$ cat src/rtl/alu_arbiter_if.sv
// alu_arbiter_if: request, response and ALU-side signals of the two-client ALU arbiter.
// The slave modport is the arbiter; the master modport is the requesters plus the ALU.
interface alu_arbiter_if #(
  parameter int DATA_W = 16,
  parameter int OP_W   = 6,
  parameter int FLAG_W = 4
);
  logic              req0_valid;
  logic              req0_ready;
  logic [OP_W-1:0]   req0_op;
  logic [DATA_W-1:0] req0_a;
  logic [DATA_W-1:0] req0_b;
  logic              req1_valid;
  logic              req1_ready;
  logic [OP_W-1:0]   req1_op;
  logic [DATA_W-1:0] req1_a;
  logic [DATA_W-1:0] req1_b;
  logic              rsp0_valid;
  logic              rsp0_ready;
  logic              rsp1_valid;
  logic              rsp1_ready;
  logic [DATA_W-1:0] rsp_result;
  logic [FLAG_W-1:0] rsp_flags;
  logic              alu_enable;
  logic [OP_W-1:0]   alu_opcode;
  logic [DATA_W-1:0] alu_a;
  logic [DATA_W-1:0] alu_b;
  logic [DATA_W-1:0] alu_result;
  logic [FLAG_W-1:0] alu_flags;
  logic [FLAG_W-1:0] status_flags;
  logic              busy;

  modport slave (
    input  req0_valid, req0_op, req0_a, req0_b,
    input  req1_valid, req1_op, req1_a, req1_b,
    input  rsp0_ready, rsp1_ready, alu_result, alu_flags,
    output req0_ready, req1_ready, rsp0_valid, rsp1_valid,
    output rsp_result, rsp_flags, alu_enable, alu_opcode, alu_a, alu_b,
    output status_flags, busy
  );

  modport master (
    output req0_valid, req0_op, req0_a, req0_b,
    output req1_valid, req1_op, req1_a, req1_b,
    output rsp0_ready, rsp1_ready, alu_result, alu_flags,
    input  req0_ready, req1_ready, rsp0_valid, rsp1_valid,
    input  rsp_result, rsp_flags, alu_enable, alu_opcode, alu_a, alu_b,
    input  status_flags, busy
  );
endinterface

$ cat src/rtl/alu_arbiter.sv
// alu_arbiter: round-robin scheduler sharing one combinational ALU between two requesters.
// Optional feature macro ALU_ARBITER_DIVZERO_EN traps DIV/MOD by zero without issuing to the ALU.
//
// state | meaning
// IDLE  | arbitrate; ready goes to the winner only
// EXEC  | captured op drives the ALU for one cycle
// RESP  | registered result held until the granted requester takes it
`ifndef ALU_ADD
`define ALU_ADD 6'h00
`endif
`ifndef ALU_SUB
`define ALU_SUB 6'h01
`endif
`ifndef ALU_INC
`define ALU_INC 6'h02
`endif
`ifndef ALU_MUL
`define ALU_MUL 6'h03
`endif
`ifndef ALU_DIV
`define ALU_DIV 6'h04
`endif
`ifndef ALU_MOD
`define ALU_MOD 6'h05
`endif
`ifndef ALU_CMP
`define ALU_CMP 6'h06
`endif
`ifndef ALU_TST
`define ALU_TST 6'h07
`endif
`ifndef ALU_NOP
`define ALU_NOP 6'h08
`endif
`ifndef ALU_AND
`define ALU_AND 6'h09
`endif
`ifndef ALU_XOR
`define ALU_XOR 6'h0A
`endif

module alu_arbiter #(
  parameter int DATA_W = 16,
  parameter int OP_W   = 6,
  parameter int FLAG_W = 4
) (
  input logic          clk,
  input logic          rst,
  alu_arbiter_if.slave bus
);
  typedef enum logic [1:0] {S_IDLE, S_EXEC, S_RESP} state_t;

  state_t            r_state;
  state_t            w_state_nxt;
  logic              r_last_grant;
  logic              r_gnt_id;
  logic [OP_W-1:0]   r_op;
  logic [DATA_W-1:0] r_a;
  logic [DATA_W-1:0] r_b;
  logic [DATA_W-1:0] r_result;
  logic [FLAG_W-1:0] r_flags;
  logic [FLAG_W-1:0] r_status;

  logic w_req_any;
  logic w_grant_id;
  logic w_accept;
  logic w_no_result;
  logic w_divzero;
  logic w_req0_ready;
  logic w_req1_ready;
  logic w_rsp0_valid;
  logic w_rsp1_valid;
  logic w_alu_enable;

  assign w_req_any  = bus.req0_valid | bus.req1_valid;
  // On contention the requester not served last wins; otherwise whoever is asking.
  assign w_grant_id = (bus.req0_valid & bus.req1_valid) ? ~r_last_grant : bus.req1_valid;
  assign w_accept   = w_req0_ready | w_req1_ready;

  // The ALU leaves its result stale for flag-only ops.
  assign w_no_result = (r_op == `ALU_CMP) || (r_op == `ALU_TST) || (r_op == `ALU_NOP);

`ifdef ALU_ARBITER_DIVZERO_EN
  assign w_divzero = ((r_op == `ALU_DIV) || (r_op == `ALU_MOD)) && (r_b == '0);
`else
  assign w_divzero = 1'b0;
`endif

  always_comb begin
    w_state_nxt  = r_state;
    w_req0_ready = 1'b0;
    w_req1_ready = 1'b0;
    w_rsp0_valid = 1'b0;
    w_rsp1_valid = 1'b0;
    w_alu_enable = 1'b0;
    case (r_state)
      S_IDLE: begin
        if (w_req_any && !rst) begin
          w_req0_ready = ~w_grant_id;
          w_req1_ready = w_grant_id;
          w_state_nxt  = S_EXEC;
        end
      end
      S_EXEC: begin
        w_alu_enable = ~w_divzero;
        w_state_nxt  = S_RESP;
      end
      S_RESP: begin
        w_rsp0_valid = ~r_gnt_id;
        w_rsp1_valid = r_gnt_id;
        if (r_gnt_id ? bus.rsp1_ready : bus.rsp0_ready) w_state_nxt = S_IDLE;
      end
      default: w_state_nxt = S_IDLE;
    endcase
  end

  always_ff @(posedge clk) begin
    if (rst) begin
      r_state      <= S_IDLE;
      r_last_grant <= 1'b1;
      r_gnt_id     <= 1'b0;
      r_op         <= '0;
      r_a          <= '0;
      r_b          <= '0;
      r_result     <= '0;
      r_flags      <= '0;
      r_status     <= '0;
    end else begin
      r_state <= w_state_nxt;
      if (w_accept) begin
        r_gnt_id     <= w_grant_id;
        r_last_grant <= w_grant_id;
        r_op         <= w_grant_id ? bus.req1_op : bus.req0_op;
        r_a          <= w_grant_id ? bus.req1_a  : bus.req0_a;
        r_b          <= w_grant_id ? bus.req1_b  : bus.req0_b;
      end
      if (r_state == S_EXEC) begin
        if (w_divzero) begin
          r_result <= '1;
          r_flags  <= FLAG_W'(4'b0011);
          r_status <= FLAG_W'(4'b0011);
        end else begin
          r_result <= w_no_result ? '0 : bus.alu_result;
          r_flags  <= bus.alu_flags;
          r_status <= bus.alu_flags;
        end
      end
    end
  end

  assign bus.req0_ready   = w_req0_ready;
  assign bus.req1_ready   = w_req1_ready;
  assign bus.rsp0_valid   = w_rsp0_valid;
  assign bus.rsp1_valid   = w_rsp1_valid;
  assign bus.rsp_result   = r_result;
  assign bus.rsp_flags    = r_flags;
  assign bus.alu_enable   = w_alu_enable;
  assign bus.alu_opcode   = r_op;
  assign bus.alu_a        = r_a;
  assign bus.alu_b        = r_b;
  assign bus.status_flags = r_status;
  assign bus.busy         = (r_state != S_IDLE);
endmodule
$ cat src/flat_wrapper.sv
// flat-port wrapper written by rule: the top's interface ports become plain ports
module alu_arbiter_flat 
#(
  parameter int DATA_W = 16,
  parameter int OP_W   = 6,
  parameter int FLAG_W = 4
)
  (clk, rst, bus_req0_valid, bus_req0_op, bus_req0_a, bus_req0_b, bus_req1_valid, bus_req1_op, bus_req1_a, bus_req1_b, bus_rsp0_ready, bus_rsp1_ready, bus_alu_result, bus_alu_flags, bus_req0_ready, bus_req1_ready, bus_rsp0_valid, bus_rsp1_valid, bus_rsp_result, bus_rsp_flags, bus_alu_enable, bus_alu_opcode, bus_alu_a, bus_alu_b, bus_status_flags, bus_busy);
  alu_arbiter_if #(.DATA_W(DATA_W), .OP_W(OP_W), .FLAG_W(FLAG_W)) bus_i ();
  input logic clk;
  input logic rst;
  input wire logic [$bits(bus_i.req0_valid)-1:0] bus_req0_valid;
  input wire logic [$bits(bus_i.req0_op)-1:0] bus_req0_op;
  input wire logic [$bits(bus_i.req0_a)-1:0] bus_req0_a;
  input wire logic [$bits(bus_i.req0_b)-1:0] bus_req0_b;
  input wire logic [$bits(bus_i.req1_valid)-1:0] bus_req1_valid;
  input wire logic [$bits(bus_i.req1_op)-1:0] bus_req1_op;
  input wire logic [$bits(bus_i.req1_a)-1:0] bus_req1_a;
  input wire logic [$bits(bus_i.req1_b)-1:0] bus_req1_b;
  input wire logic [$bits(bus_i.rsp0_ready)-1:0] bus_rsp0_ready;
  input wire logic [$bits(bus_i.rsp1_ready)-1:0] bus_rsp1_ready;
  input wire logic [$bits(bus_i.alu_result)-1:0] bus_alu_result;
  input wire logic [$bits(bus_i.alu_flags)-1:0] bus_alu_flags;
  output wire logic [$bits(bus_i.req0_ready)-1:0] bus_req0_ready;
  output wire logic [$bits(bus_i.req1_ready)-1:0] bus_req1_ready;
  output wire logic [$bits(bus_i.rsp0_valid)-1:0] bus_rsp0_valid;
  output wire logic [$bits(bus_i.rsp1_valid)-1:0] bus_rsp1_valid;
  output wire logic [$bits(bus_i.rsp_result)-1:0] bus_rsp_result;
  output wire logic [$bits(bus_i.rsp_flags)-1:0] bus_rsp_flags;
  output wire logic [$bits(bus_i.alu_enable)-1:0] bus_alu_enable;
  output wire logic [$bits(bus_i.alu_opcode)-1:0] bus_alu_opcode;
  output wire logic [$bits(bus_i.alu_a)-1:0] bus_alu_a;
  output wire logic [$bits(bus_i.alu_b)-1:0] bus_alu_b;
  output wire logic [$bits(bus_i.status_flags)-1:0] bus_status_flags;
  output wire logic [$bits(bus_i.busy)-1:0] bus_busy;
  assign bus_i.req0_valid = bus_req0_valid;
  assign bus_i.req0_op = bus_req0_op;
  assign bus_i.req0_a = bus_req0_a;
  assign bus_i.req0_b = bus_req0_b;
  assign bus_i.req1_valid = bus_req1_valid;
  assign bus_i.req1_op = bus_req1_op;
  assign bus_i.req1_a = bus_req1_a;
  assign bus_i.req1_b = bus_req1_b;
  assign bus_i.rsp0_ready = bus_rsp0_ready;
  assign bus_i.rsp1_ready = bus_rsp1_ready;
  assign bus_i.alu_result = bus_alu_result;
  assign bus_i.alu_flags = bus_alu_flags;
  assign bus_req0_ready = bus_i.req0_ready;
  assign bus_req1_ready = bus_i.req1_ready;
  assign bus_rsp0_valid = bus_i.rsp0_valid;
  assign bus_rsp1_valid = bus_i.rsp1_valid;
  assign bus_rsp_result = bus_i.rsp_result;
  assign bus_rsp_flags = bus_i.rsp_flags;
  assign bus_alu_enable = bus_i.alu_enable;
  assign bus_alu_opcode = bus_i.alu_opcode;
  assign bus_alu_a = bus_i.alu_a;
  assign bus_alu_b = bus_i.alu_b;
  assign bus_status_flags = bus_i.status_flags;
  assign bus_busy = bus_i.busy;
  alu_arbiter #(.DATA_W(DATA_W), .OP_W(OP_W), .FLAG_W(FLAG_W)) u_core (.clk(clk), .rst(rst), .bus(bus_i));
endmodule
$ cat config.mk
export PLATFORM = ihp-sg13g2
export DESIGN_NAME = alu_arbiter_flat
export DESIGN_NICKNAME = d
export VERILOG_FILES = /design/src/rtl/alu_arbiter_if.sv /design/src/rtl/alu_arbiter.sv /design/src/flat_wrapper.sv
export SDC_FILE = /design/constraint.sdc
export NUM_CORES = 1
export LEC_CHECK = 0
export BUFFER_PORTS_ARGS = -buffer_cell sg13g2_buf_2
export CAP_MARGIN = 20
export CORE_MARGIN = 24
export CORE_UTILIZATION = 45
export CTS_CLUSTER_DIAMETER = 150
export DETAILED_ROUTE_END_ITERATION = 6
export PLACE_DENSITY = 0.78
export SLEW_MARGIN = 0
export SYNTH_ARGS = -nofsm -noshare
export SYNTH_HDL_FRONTEND = slang
export SYNTH_SLANG_ARGS = --single-unit
$ cat constraint.sdc
create_clock -name clk -period 1.29 [get_ports clk]
set_input_delay 0.0645 -clock clk [delete_from_list [all_inputs] [get_ports clk]]
set_output_delay 0.0645 -clock clk [all_outputs]
set_load 0.03 [all_outputs]
; ---- Word level (Yosys, flattened, before mapping)
; Cells that the tools add are included.
; W data, S select, Z words.
[totals]
reg_bits = 62
latchBits = 0
ramBits = 0
mem_bits_ro = 0
in_bits = 102
word_cells = 44
mem_count = 0
[op_classes]
addsub = 0
n_mul = 0
n_div = 0
n_lt_le_gt_ge = 0
eq_ne = 7
shift = 0
n_mux = 16
bitwise = 6
n_reduce_logical = 7
[op_table]
columns = operator, n
row1 = $mux W16, 3
row2 = $eq A6 B3 Y1 const B, 2
row3 = $mux W1, 9
row4 = $eq A6 B4 Y1 const B, 1
row5 = $mux W6, 1
row6 = $pmux W2 S3, 1
row7 = $mux W2, 2
row8 = $ne A2 B1 Y1 const B, 2
row9 = $not A1 Y1, 3
row10 = $eq A2 B1 Y1 const B, 1
row11 = $eq A2 B2 Y1 const B, 1
row12 = $logic_not A2 Y1, 1
row13 = $logic_or A1 B1 Y1, 2
row14 = $or A1 B1 Y1, 2
row15 = $reduce_and A2 Y1, 1
row16 = $reduce_bool A2 Y1, 1
row17 = $and A1 B1 Y1, 1
row18 = $logic_and A1 B1 Y1, 1
row19 = $logic_not A1 Y1, 1

; ---- Depth between registers and ports, before layout
; Gate-level depths: netlist (run 1).
[depth]
word_depth = 6
mapped_depth = 7

; ---- Least setup slack after synthesis (run 1)
; OpenSTA, ideal clock, no wires.
[synth_timing]
path_kind = reg-to-reg
from = register u_core.r_op[2] (netlist: u_core.bus.alu_opcode[2])
to = register u_core.r_result[10] (netlist: u_core.bus.rsp_result[10])
setup_time_ns = 0.123
t_arrival_ns = 0.786
t_required_ns = 1.167
path_slack_ns = 0.381
stages_incl_launch_ff = 6
path_buffers = 1
period_less_slack_ns = 0.909
path_cell_list = dfrbpq_1 inv_1 nand4_1 a21oi_2 buf_2 o21ai_1
[synth_via]
elab_chain_len = 4
elab_cells_between_ends = 6
cone_classes = eq/ne: 3 / mux: 1 / reduce/logical: 2
[synth_rtl]
columns = element, line_no
row1 = start: declaration, alu_arbiter.sv:57  ; logic [OP_W-1:0] r_op;
row2 = start signal: assignment, alu_arbiter.sv:133  ; r_op <= w_grant_id ? bus.req1_op : bus.req0_op;
row3 = $eq A6 B3 Y1 (no line), -
row4 = $logic_or A1 B1 Y1, alu_arbiter.sv:81  ; assign w_no_result = (r_op == `ALU_CMP) || (r_op == `ALU_TST) || (r_op == `ALU_NOP);
row5 = $logic_or A1 B1 Y1 *, alu_arbiter.sv:81
row6 = $mux W16 *, alu_arbiter.sv:143  ; r_result <= w_no_result ? '0 : bus.alu_result;
row7 = end signal: assignment, alu_arbiter.sv:143
row8 = end: declaration, alu_arbiter.sv:60  ; logic [DATA_W-1:0] r_result;
; Mark *: on every way between the ends. The rest lies on a longest branch, timed or not.
; A chain may end at the register's enable or synchronous reset.

; ---- Worst setup path after layout (run 1)
[layout_timing]
from = register u_core.r_last_grant
to = output port bus_req0_ready
[layout_via]
elab_chain_len = 5
[layout_rtl]
columns = element, line_no
row1 = start: declaration, alu_arbiter.sv:55  ; logic r_last_grant;
row2 = start signal: assignment, alu_arbiter.sv:132  ; r_last_grant <= w_grant_id;
row3 = $not A1 Y1, alu_arbiter.sv:77  ; assign w_grant_id = (bus.req0_valid & bus.req1_valid) ? ~r_last_grant : bus.req1_valid;
row4 = $mux W1, alu_arbiter.sv:77
row5 = $not A1 Y1, alu_arbiter.sv:99  ; w_req0_ready = ~w_grant_id;
row6 = $mux W1, alu_arbiter.sv:98  ; if (w_req_any && !rst) begin
row7 = $mux W1, alu_arbiter.sv:96  ; case (r_state)
row8 = end: declaration, flat_wrapper.sv:24  ; output wire logic [$bits(bus_i.req0_ready)-1:0] bus_req0_ready;
; No other way between the ends.

==> results of run 1 <==
==> layout by cell type, fill, tap and decap left out, drive strengths merged <==
cell type	netlist	routed
nand2b	3	3
tiehi	1	62
or2	1	1
nor2	2	2
nor3	1	1
inv	41	43
nor2b	2	2
buf	40	240
a21oi	46	46
and2	2	2
nand4	1	1
nand2	13	13
nand3b	32	32
dlygate4sd3	0	97
o21ai	17	17
a221oi	38	38
nand3	40	40
dfrbpq	62	62
==> routing by layer <==
layer   share of wire, %  vias up
Metal1                 -     1928
Metal2                58     1843
Metal3                35      232
Metal4               6.9        0
Metal5                 0        -
==> final cells by class <==
class	instances	area [um2]	area share [%]
timing repair buffer	320	3540	36.2
tie	62	450	4.60
inverter	41	225	2.30
multi-input combinational	198	2120	21.7
sequential	62	3040	31.1
clock buffer	17	392	4.01
clock inverter	2	10.9	0.111
==> flip-flops by register name, indices dropped and copies added, names as in the netlist <==
signal / count
u_core.bus.rsp_result: 16
u_core.bus.alu_b: 16
u_core.r_gnt_id: 1
u_core.r_state: 2
u_core.r_last_grant: 1
u_core.bus.status_flags: 4
u_core.bus.alu_opcode: 6
u_core.bus.alu_a: 16
==> kinds of logic after synthesis <==
group	Yosys count	share of synthesized area, %
flops	62	52.7
compound gates	101	19.6
simple gates	97	17.2
other cells	1	0.126
buf+inv	81	10.3
==> critical path, stage by stage (launching register included) <==
cell and delay, ns:
dfrbpq_1 0.19, nand2_2 0.13, nand2_2 0.13, buf_2 0.14
and2_1 0.12, buf_4 0.12
==> power groups by stage <==
stage / Sequential, mW / Clock [mW] / Combinational [mW]
floorplan: 3.01 / 0 / 0.339
global placement: 2.88 / 0 / 0.789
detailed placement: 2.89 / 0 / 0.803
CTS: 2.86 / 1.51 / 0.989
global route: 2.88 / 1.61 / 1.10
finish: 2.87 / 1.49 / 1.02
==> what timing repair did <==
item / CTS / global route
hold buffers: 97 / 0
endpoints found under the setup margin: 2 / 2
setup buffers: 1 / 1
hold endpoints to repair: 60 / 0
gates resized for setup: 1 / 4
pin swaps: 0 / 2
==> final timing paths <==
path                         endpoint                startpoint  slack, ns
min reg2reg  u_core.bus.rsp_result[7]  u_core.bus.rsp_result[7]       0.30
max reg2reg       u_core.bus.alu_a[2]         u_core.r_state[1]       0.13
min                 u_core.r_state[1]            bus_rsp0_ready       0.02
max                    bus_req0_ready       u_core.r_last_grant       0.09
==> impl_summary.txt, run 1 <==
----------------------------------------------------
[Synth]
  Leading area contributor after synthesis ... dfrbpq_1
  Sequential cell area fraction in the yosys report ... a little over half
  Cells after synthesis ... ~340
  Total standard cell area after synthesis ... 5760 um2
  Area fraction of the dominant cell type after synthesis ... a little over half
  Primary FF master, synth ... dfrbpq_1
  Biggest area contributors in the synthesized netlist ... dfrbpq_1 (53%), a221oi_1 (9.6%), a21oi_1 (7.1%)
  Synthesized area per cell ... between 15 and 20 um2
  Cell types with the highest counts after synthesis ... dfrbpq_1 (62), a21oi_1 (45), inv_1 (41)
  Synth warnings ... 1
  Register bit count reported by yosys ... 62
  Post-synth cell types ... 23
  Most frequent cell after synthesis ... dfrbpq_1

[Global routing]
  Number of global-route vias before repair ... around 3900
  Global routing Metal2 resource utilization ... 31.2%
  Number of antenna violations at the first check in global routing ... 0
  Global-route total usage across every layer ... a little over a tenth
  Largest net degree at the start of global routing ... 17
  GR Metal4 Demand/Resource ... 0.782%
  GR Layer Usage Metal3 ... approximately an eighth
  Total grt overflow ... 0
  Busiest grt layer ... Metal2
  Global-route wire length before repair ... ~30 mm

[Timing]
  Setup_tns ... 0 ns
  Final hold slack ... about 0.017 ns
  Number of max-fanout violations in the final report ... 1
  Skew final ... between 0.005 and 0.006 ns
  Max Fclk ... ~830 MHz
  Transition time at the pin with the least slew margin ... between 0.15 and 0.2 ns
  Headroom to the max-slew limit ... between 90% and 100%
  Total count of max-transition violations in the final report ... 0
  Share of the cycle needed by the critical path after routing ... about 93%
  Worst path setup slack after routing ... between 0.08 and 0.09 ns
  Number of endpoints failing setup at the final stage ... 0
  Hold Violations, Final ... 0
  Minimum clock period after layout ... 1.20 ns

[Die]
  Height of the die ... between 150 and 200 um
  Tap Count ... 0
  Effective utilization at floorplan ... a little under half
  Number of rows in the core area ... 29
  Die span in x ... 161 um
  Number of primary I/O pins ... 170
  Floorplan die area ... 26000 um2
  Core outline area ... 12400 um2

[Routing]
  Wire length on Metal2 ... approximately 12 mm
  Routed wire length on Metal3 ... approximately 7 mm
  Antenna viol nets, final ... 0
  Post-DR vias/cell ... 5.70
  DRC viols ... 0
  Vias after detailed routing ... between 4000 and 5000
  Length of routed Metal4 wiring ... between 1 and 1.5 mm
  Average wire length per cell after detail routing ... 29.4 um
  Total iterations of the first detailed-routing run ... 5
  Final WL ... between 20 and 25 mm
  Number of DRC markers in iteration 0 ... 412

[CTS]
  Clock-pin slew of the registers on the worst-case setup and hold paths ... 0.03 ns
  Root Buffer ... buf_4
  Clock network latency to the later pin of the worst-skew pair ... 0.33 ns
  Num CTS Buffers ... 17
  Num Clock Sinks ... 62
  Number of buffers on the longest clock path ... 2
  Clock tree from TritonCTS ... built
  H-Tree Level Count ... 4

[Placement]
  Port buffer count ... ~170
  Cell count after placement ... a little under 600
  Placed cell areas ... slightly below 8000 um2
  Placement Setup Slack ... between 0.15 and 0.2 ns
  Post-DP HPWL ... 13.8 mm
  Final weighted congestion of routability-driven global placement ... 0.568

[Pwr]
  Total power after layout ... about 5.4 mW
  Total internal power ... roughly 4.2 mW
  Part of the total power dissipated in sequential elements ... about 53%
  Portion of total power attributed to the clock network ... between 20% and 30%
  Share of total power in combinational logic ... about a fifth
  Switching Power ... approximately 1.2 mW
  Leakage power of the design ... roughly 250 nW
  Pwr per Cell Area ... around 550 nW/um2
  Switching Fraction ... between 20 and 25%
  Maximum resistive drop on vdd ... about 0.011 V

[Critical path]
  Worst Reg-to-Reg Cells ... 7
  Startpoint class of the critical path ... flip-flop
  Maximum net fanout on the critical path ... 8
  Critical path endpoint category ... primary output
  Required arrival time at the worst endpoint ... 1.23 ns
  Setup CP Type ... flip-flop to primary output
  Data arrival, critical path ... 1.14 ns

[Final layout]
  Cell Count, Final, Fillers Out ... about 700
  Nets ... around 800
  Filler instances ... 504
  Share of post-route cells with drive strength above 1 ... 28.5%
  Antenna diode instance count ... 0
  Post-route standard cell area excluding fillers ... 9780 um2
  Final Util ... between 70% and 80%
  Area growth from synthesis to layout ... 69.8%

[Outcome]
  Violated checks ... fanout limit
  Run status ... finished with violations

[Worst hold path]
  Instance count along the most critical hold path ... 4
  HP Class ... input port to flip-flop

[Job]
  Max-cap violations ... 0

----------------------------------------------------
No activity file was read; power rests on OpenSTA's default activity.
==> run 2, diff against run 1 <==
--- a/config.mk
+++ b/config.mk
@@ -5,13 +5,12 @@
 export SDC_FILE = /design/constraint.sdc
 export NUM_CORES = 1
 export LEC_CHECK = 0
-export BUFFER_PORTS_ARGS = -buffer_cell sg13g2_buf_2
 export CAP_MARGIN = 20
 export CORE_MARGIN = 24
 export CORE_UTILIZATION = 45
 export CTS_CLUSTER_DIAMETER = 150
 export DETAILED_ROUTE_END_ITERATION = 6
-export PLACE_DENSITY = 0.78
+export DONT_BUFFER_PORTS = 1
 export SLEW_MARGIN = 0
 export SYNTH_ARGS = -nofsm -noshare
 export SYNTH_HDL_FRONTEND = slang
==> constraint.sdc (replaced) <==
create_clock -name clk -period 1.29 [get_ports clk]
set_input_delay 0.258 -clock clk [delete_from_list [all_inputs] [get_ports clk]]
set_output_delay 0.258 -clock clk [all_outputs]
set_load 0.03 [all_outputs]
==> run 2 against run 1 <==
Effect of this change: the flow finishes with violations (hold timing, fanout limit); worst hold slack lost 0.019 ns; die area unchanged; critical path depth down 1; critical path type unchanged; cell count fell by 38%; highest routed layer unchanged.
==> impl_summary.txt, run 2 (synthesized netlist as in run 1, its figures left out) <==
----------------------------------------------------
[Final layout]
  Nets ... 534 (was 804)
  Commonest cells after routing, fill and taps aside ... tiehi (62), dfrbpq_1 (60), a21oi_1 (45) (was buf_2 (173), dlygate4sd3_1 (97), dfrbpq_1 (62), tiehi (62), buf_1 (47))
  Share of post-route cells with drive strength above 1 ... 9.03% (was 28.5%)
  Area growth from synthesis to layout ... 16.1% (was 69.8%)
  Sequential cell area ... 3040 um2 (about the same)
  Most common cell after layout, fill and taps aside ... tiehi (was buf_2)
  Area of combinational cells with multiple inputs ... 2120 um2 (unchanged)
  Antenna diode instance count ... 0 (unchanged)
  Filler instances ... 715 (was 504)
  Cell Count, Final, Fillers Out ... 432 (was 702)

[Routing]
  Average wire length per cell after detail routing ... 33.8 um (was 29.4 um)
  Number of DRC markers in iteration 0 ... 177 (was 412)
  Post-DR vias/cell ... 6.19 (was 5.70)
  DRC viols ... 0 (unchanged)
  Antenna viol nets, final ... 0 (unchanged)
  Vias after detailed routing ... 2673 (was 4003)
  Total iterations of the first detailed-routing run ... 4 (was 5)
  Final WL ... 14.6 mm (was 20.6 mm)

[CTS]
  Clock tree from TritonCTS ... built (unchanged)
  Num Clock Sinks ... 62 (unchanged)
  Root Buffer ... buf_4 (unchanged)
  Clock network latency to the later pin of the worst-skew pair ... 0.33 ns (about the same)
  H-Tree Level Count ... 4 (unchanged)
  Number of buffers on the longest clock path ... 2 (unchanged)
  Hold buffers post-CTS ... 0 (was 97)
  Clock-pin slew of the registers on the worst-case setup and hold paths ... 0.03 ns (about the same)
  Num CTS Buffers ... 17 (unchanged)

[Pwr]
  Leakage power of the design ... 380 nW (was 250 nW)
  Part of the total power dissipated in sequential elements ... 61.7% (was 53.3%)
  Share of total power in combinational logic ... 8.5% (was 19.0%)
  Switching Power ... 991 uW (was 1.17 mW)
  Total internal power ... 3.91 mW (was 4.21 mW)
  Switching Fraction ... 20.2% (was 21.7%)
  Pwr per Cell Area ... 733 nW/um2 (was 550 nW/um2)
  Maximum resistive drop on vdd ... 0.00982 V (was 0.0111 V)
  Portion of total power attributed to the clock network ... 29.8% (was 27.7%)

[Timing]
  Total count of max-transition violations in the final report ... 0 (unchanged)
  Max Fclk ... 832 MHz (was 830 MHz)
  Share of the cycle needed by the critical path after routing ... 93.2% (was 93.3%)
  Hold Violations, Final ... 2 (was 0)
  Final hold slack ... -0.00169 ns (was 0.0169 ns)
  Minimum clock period after layout ... 1.20 ns (about the same)
  Number of endpoints failing setup at the final stage ... 0 (unchanged)
  RSZ-0062 raised after global routing ... true
  Skew final ... 0.00382 ns (was 0.00527 ns)
  Number of max-fanout violations in the final report ... 1 (unchanged)
  Worst path setup slack after routing ... 0.0876 ns (was 0.0858 ns)
  Transition time at the pin with the least slew margin ... 0.288 ns (was 0.185 ns)
  Headroom to the max-slew limit ... 88.5% (was 92.6%)
  Setup_tns ... 0 ns (unchanged)

[Critical path]
  Largest incremental delay on the critical path ... 0.20 ns (was 0.19 ns)
  Startpoint class of the critical path ... flip-flop (unchanged)
  Reg-to-reg startpoint ... u_core.r_state[1] (unchanged)
  Slowest library cell on the worst path ... dfrbpq_2 (was dfrbpq_1)
  Worst-path cell chain ... nor3_2 -> nand3_1 -> inv_1 -> buf_8 (was nand2_2 -> nand2_2 -> buf_2 -> and2_1 -> buf_4)
  Maximum net fanout on the critical path ... 4 (was 8)
  Data arrival, critical path ... 0.94 ns (was 1.14 ns)
  Crit path max-delay family ... simple AND/OR/NAND/NOR gates (unchanged)
  Combined buffer and inverter count along the critical path ... 2 (unchanged)
  Setup CP Type ... flip-flop to primary output (unchanged)
  CP Launch Point ... u_core.r_state[1] (was u_core.r_last_grant)
  Required arrival time at the worst endpoint ... 1.03 ns (was 1.23 ns)
  Critical path endpoint category ... primary output (unchanged)

[Die]
  Die span in x ... 161 um (unchanged)
  Number of rows in the core area ... 29 (unchanged)
  Floorplan die area ... 26000 um2 (unchanged)
  Height of the die ... 161 um (unchanged)
  Core outline area ... 12400 um2 (unchanged)
  Number of primary I/O pins ... 170 (unchanged)
  Tap Count ... 0 (unchanged)
  Effective utilization at floorplan ... 46.6% (unchanged)

[Outcome]
  Run status ... finished with violations (unchanged)
  Violated checks ... hold timing, fanout limit (was fanout limit)

[Global routing]
  Global-route wire length before repair ... 21.3 mm (was 30.1 mm)
  Global-route total usage across every layer ... 7.65% (was 10.7%)
  Largest net degree at the start of global routing ... 79 (was 17)
  Number of antenna violations at the first check in global routing ... 0 (unchanged)
  Number of global-route vias before repair ... 2778 (was 3911)
  Total grt overflow ... 0 (unchanged)

[Worst hold path]
  HP Class ... input port to flip-flop (unchanged)
  Hold Crit Start ... rst (was bus_rsp0_ready)

[Placement]
  Port buffer count ... 0 (was 169)
  Placement Setup Slack ... 0.155 ns (was 0.174 ns)
  Post-DP HPWL ... 11.7 mm (was 13.8 mm)
  Cell count after placement ... 408 (was 584)
  Final weighted congestion of routability-driven global placement ... 0.573 (was 0.568)

[Job]
  Max-cap violations ... 0 (unchanged)

----------------------------------------------------
## run 2: cell count changes in the layout (fill, tap and decap cells not counted), sizes merged
cell | before | now
buf | 240 | 67
dlygate4sd3 | 97 | 0
## run 2: metal layers
layer	vias to the layer above	global-route usage [%]	wire [um]
Metal1	1393	-	-
Metal2	1232	19.9	8050
Metal3	48	11.6	6330
Metal4	0	0	220
Metal5	-	0	0
## run 2: final timing paths
check                               endpoint  slack (ns)  cells after the start
setup / recovery              bus_req1_ready        0.09                      4
hold / removal    u_core.bus.status_flags[1]      -0.002                      1
setup reg to reg    u_core.bus.alu_opcode[1]        0.22                      6
hold reg to reg     u_core.bus.alu_opcode[0]        0.33                      2
## run 2: metrics by stage
step	instance area (um2)	total power [mW]	util, %
after floorplan	6200	3.35	-
after global placement	6240	3.45	50.4
after detailed placement	6240	3.46	50.4
after CTS	6670	4.94	53.9
after global routing	6690	5.11	54.1
final	6690	4.90	54.1
## run 2: what timing repair did
item	CTS	global route
hold endpoints to repair	0	0
setup buffers	3	2
gates resized for setup	2	3
pin swaps	1	2
setup endpoints to repair	2	2
## run 2: layout make-up
type,count,share of cell area (%)
Clock inverter,2,0.163
Timing Repair Buffer,50,6.67
Multi-Input combinational cell,198,31.8
Clock buffer,17,5.86
Sequential cell,62,45.5
Tie cell,62,6.73
Inverter,41,3.34
## run 2: worst register-to-register path, delay by kind of cell (launching register included)
kind / cells / stage delay [ns]
compound gates: 1 / 0.16
flops: 1 / 0.20
simple gates: 2 / 0.19
buf+inv: 3 / 0.39
## run 2: power by group through the flow
stage | Clock, mW | Combinational, mW | Sequential [mW]
detailed placement | 0 | 0.407 | 3.06
global route | 1.59 | 0.471 | 3.04
CTS | 1.50 | 0.413 | 3.03
floorplan | 0 | 0.339 | 3.01
finish | 1.46 | 0.416 | 3.03
global placement | 0 | 0.393 | 3.05
==> run 3, diff against run 2 <==
--- a/config.mk
+++ b/config.mk
@@ -5,6 +5,7 @@
 export SDC_FILE = /design/constraint.sdc
 export NUM_CORES = 1
 export LEC_CHECK = 0
+export ABC_AREA = 1
 export CAP_MARGIN = 20
 export CORE_MARGIN = 24
 export CORE_UTILIZATION = 45
==> run 3 against run 2 <==
Effect of this change: the flow finishes with violations (fanout limit); critical endpoint is now bus_req0_ready; critical path depth grew 2; via count up 10%; die area up 1.2%; first-iteration DRC count fell by 24%; worst setup slack got worse by 0.061 ns; critical path type unchanged; count of clock-buffer cells in the layout stayed put.
==> impl_summary.txt, run 3 <==
----------------------------------------------------
[Die]
  Tap Count ... 0 (unchanged)
  Effective utilization at floorplan ... 47.0% (was 46.6%)
  Floorplan die area ... 26300 um2 (was 26000 um2)
  Number of rows in the core area ... 29 (unchanged)
  Height of the die ... 162 um (was 161 um)
  Die span in x ... 162 um (was 161 um)
  Core outline area ... 12500 um2 (was 12400 um2)
  Number of primary I/O pins ... 170 (unchanged)

[Pwr]
  Maximum resistive drop on vdd ... 0.0275 V (was 0.00982 V)
  Leakage power of the design ... 361 nW (was 380 nW)
  Part of the total power dissipated in sequential elements ... 60.6% (was 61.7%)
  Pwr per Cell Area ... 697 nW/um2 (was 733 nW/um2)
  Switching Fraction ... 20.9% (was 20.2%)
  Total internal power ... 3.90 mW (was 3.91 mW)
  Switching Power ... 1.03 mW (was 991 uW)
  Portion of total power attributed to the clock network ... 29.7% (was 29.8%)
  Share of total power in combinational logic ... 9.6% (was 8.5%)
  Total power after layout ... 4.93 mW (was 4.90 mW)

[Worst hold path]
  Hold Crit Start ... bus_alu_flags[0] (was rst)
  Hold endpoint ... u_core.bus.status_flags[0] (was u_core.bus.status_flags[1])
  Instance count along the most critical hold path ... 2 (was 1)
  HP Class ... input port to flip-flop (unchanged)

[Timing]
  Skew final ... 0.00205 ns (was 0.00382 ns)
  Headroom to the max-slew limit ... 88.0% (was 88.5%)
  Max Fclk ... 792 MHz (was 832 MHz)
  Total count of max-transition violations in the final report ... 0 (unchanged)
  Share of the cycle needed by the critical path after routing ... 97.9% (was 93.2%)
  Minimum clock period after layout ... 1.26 ns (was 1.20 ns)
  Transition time at the pin with the least slew margin ... 0.300 ns (was 0.288 ns)
  Number of max-fanout violations in the final report ... 1 (unchanged)
  RSZ-0062 raised after global routing ... true (unchanged)
  Number of endpoints failing setup at the final stage ... 0 (unchanged)
  Hold Violations, Final ... 0 (was 2)

[CTS]
  Num Clock Sinks ... 62 (unchanged)
  Root Buffer ... buf_4 (unchanged)
  Clock-pin slew of the registers on the worst-case setup and hold paths ... 0.03 ns (about the same)
  Clock network latency to the later pin of the worst-skew pair ... 0.33 ns (about the same)
  H-Tree Level Count ... 4 (unchanged)
  Clock tree from TritonCTS ... built (unchanged)
  Number of buffers on the longest clock path ... 2 (unchanged)
  Num CTS Buffers ... 17 (unchanged)

[Synth]
  Post-synth cell types ... 13 (was 23)
  Cell types with the highest counts after synthesis ... nand2_1 (172), dfrbpq_1 (62), a21oi_1 (61) (was dfrbpq_1 (62), a21oi_1 (45), inv_1 (41))
  Register bit count reported by yosys ... 62 (unchanged)
  Area fraction of the dominant cell type after synthesis ... 51.9% (was 52.7%)
  Synthesized area per cell ... 13.9 um2 (was 16.8 um2)
  Primary FF master, synth ... dfrbpq_1 (unchanged)
  Biggest area contributors in the synthesized netlist ... dfrbpq_1 (52%), nand2_1 (21%), a21oi_1 (9.4%) (was dfrbpq_1 (53%), a221oi_1 (9.6%), a21oi_1 (7.1%))
  Total standard cell area after synthesis ... 5860 um2 (was 5760 um2)
  Synth warnings ... 1 (unchanged)
  Most frequent cell after synthesis ... nand2_1 (was dfrbpq_1)
  Leading area contributor after synthesis ... dfrbpq_1 (unchanged)
  Cells after synthesis ... 421 (was 342)
  Sequential cell area fraction in the yosys report ... 51.9% (was 52.7%)

[Routing]
  Final WL ... 15.5 mm (was 14.6 mm)
  Antenna viol nets, final ... 0 (unchanged)
  DRC viols ... 0 (unchanged)
  Vias after detailed routing ... 2941 (was 2673)
  Average wire length per cell after detail routing ... 29.1 um (was 33.8 um)
  Total iterations of the first detailed-routing run ... 4 (unchanged)
  Post-DR vias/cell ... 5.53 (was 6.19)
  Number of DRC markers in iteration 0 ... 135 (was 177)

[Critical path]
  Reg-to-reg startpoint ... u_core.r_last_grant (was u_core.r_state[1])
  Critical path endpoint category ... primary output (unchanged)
  Required arrival time at the worst endpoint ... 1.03 ns (about the same)
  Worst reg-to-reg setup slack ... 0.12 ns (was 0.22 ns)
  Maximum net fanout on the critical path ... 5 (was 4)
  Worst Reg-to-Reg Cells ... 8 (was 6)
  Data arrival, critical path ... 1.01 ns (was 0.94 ns)
  R2R Path End ... u_core.bus.alu_b[10] (was u_core.bus.alu_opcode[1])
  Startpoint class of the critical path ... flip-flop (unchanged)
  Setup CP Type ... flip-flop to primary output (unchanged)

[Final layout]
  Post-route standard cell area excluding fillers ... 7080 um2 (was 6690 um2)
  Commonest cells after routing, fill and taps aside ... nand2_1 (170), tiehi (62), a21oi_1 (61) (was tiehi (62), dfrbpq_1 (60), a21oi_1 (45))
  Antenna diode instance count ... 0 (unchanged)
  Share of post-route cells with drive strength above 1 ... 7.33% (was 9.03%)
  Nets ... 634 (was 534)
  Area growth from synthesis to layout ... 20.9% (was 16.1%)
  Final Util ... 56.8% (was 54.1%)
  Most common cell after layout, fill and taps aside ... nand2_1 (was tiehi)
  Filler instances ... 741 (was 715)

[Global routing]
  Number of global-route vias before repair ... 2949 (was 2778)
  Global-route wire length before repair ... 22.3 mm (was 21.3 mm)
  Total grt overflow ... 0 (unchanged)
  Number of antenna violations at the first check in global routing ... 0 (unchanged)
  Largest net degree at the start of global routing ... 41 (was 79)
  Global-route total usage across every layer ... 7.96% (was 7.65%)

[Outcome]
  Violated checks ... fanout limit (was hold timing, fanout limit)
  Run status ... finished with violations (unchanged)

[Placement]
  Placed cell areas ... 6470 um2 (was 6240 um2)
  Post-DP HPWL ... 12.2 mm (was 11.7 mm)
  Final weighted congestion of routability-driven global placement ... 0.609 (was 0.573)
  Port buffer count ... 0 (unchanged)

[Job]
  Max-cap violations ... 0 (unchanged)

----------------------------------------------------
[run 3: cell types whose count changed after synthesis, sizes merged, moves of 4 or more]
cell and change:
inv -25, nand2 +159, nor2 +4, a221oi -38, nand3b -32, a21oi +15
o21ai +4
[run 3: how the worst max path moves through the flow]
| stage | slack (ns) | end | start |
|---|---|---|---|
| global placement | 0.05 | u_core.bus.alu_b[11] | bus_req0_valid |
| floorplan | 0.09 | bus_req1_ready | rst |
| global route | -0.06 | bus_req0_ready | u_core.r_state[1] |
| CTS | -0.03 | bus_req0_ready | u_core.r_last_grant |
| finish | 0.03 | bus_req0_ready | u_core.r_state[0] |
| detailed placement | 0.04 | u_core.bus.alu_b[10] | bus_req0_valid |
[run 3: area by class of cell]
| class | instances | area (um2) | share of cell area, % |
|---|---|---|---|
| multi-input cells | 305 | 2470 | 34.8 |
| repair buffers | 68 | 630 | 8.89 |
| tie cells | 62 | 450 | 6.35 |
| inverters | 16 | 90.7 | 1.28 |
| flip-flops and latches | 62 | 3040 | 42.9 |
| clock inverters | 2 | 10.9 | 0.154 |
| clock buffers | 17 | 392 | 5.53 |
[run 3: power by group through the flow]
| stage | clock network [mW] | registers (mW) | logic [mW] |
|---|---|---|---|
| after floorplan | 0 | 2.98 | 0.328 |
| after global placement | 0 | 3.02 | 0.418 |
| after detailed placement | 0 | 3.02 | 0.425 |
| after CTS | 1.49 | 3.00 | 0.459 |
| after global routing | 1.58 | 3.01 | 0.542 |
| final | 1.47 | 2.99 | 0.474 |
[run 3: per-stage QoR]
stage	hold slack, ns	setup slack (ns)	cells	setup TNS [ns]
2_1_floorplan	0.302	0.0870	482	0
3_3_place_gp	0.318	0.0542	499	0
3_5_place_dp	0.330	0.0424	499	0
4_1_cts	0.0213	-0.0293	526	-0.0293
5_1_grt	0.0108	-0.0559	532	-0.103
6_report	0.0299	0.0266	532	0
[run 3: layer usage]
metal	vias up	wire length (um)	part of all wire [%]	track usage, %
Metal1	1569	-	-	-
Metal2	1318	8740	56	20.9
Metal3	54	6550	42	12.0
Metal4	0	205	1.3	0
Metal5	-	0	0	0
[run 3: repair_timing]
action	CTS	global route
hold buffers	7	0
endpoints found under the hold margin	6	0
setup endpoints to repair	3	11
setup buffers	1	5
pin swaps	0	2
gates resized for setup	4	10
[run 3: cells by family (layout without fill, tap and decap cells)]
group	count (synthesis)	after routing	synth area share, %
AO/OA/AOI/OAI	83	83	12.9
flip-flops	62	62	51.9
AND/OR/NAND/NOR	222	222	29.1
buffers and inverters	53	103	6.07
other	1	62	0.124
[run 3: worst max-delay path, cell delays in order (launching register included)]
cell,delay [ns]
dfrbpq_2,0.20
nor2_2,0.05
inv_2,0.04
nor3_2,0.12
inv_2,0.08
nor2b_2,0.09
buf_8,0.10
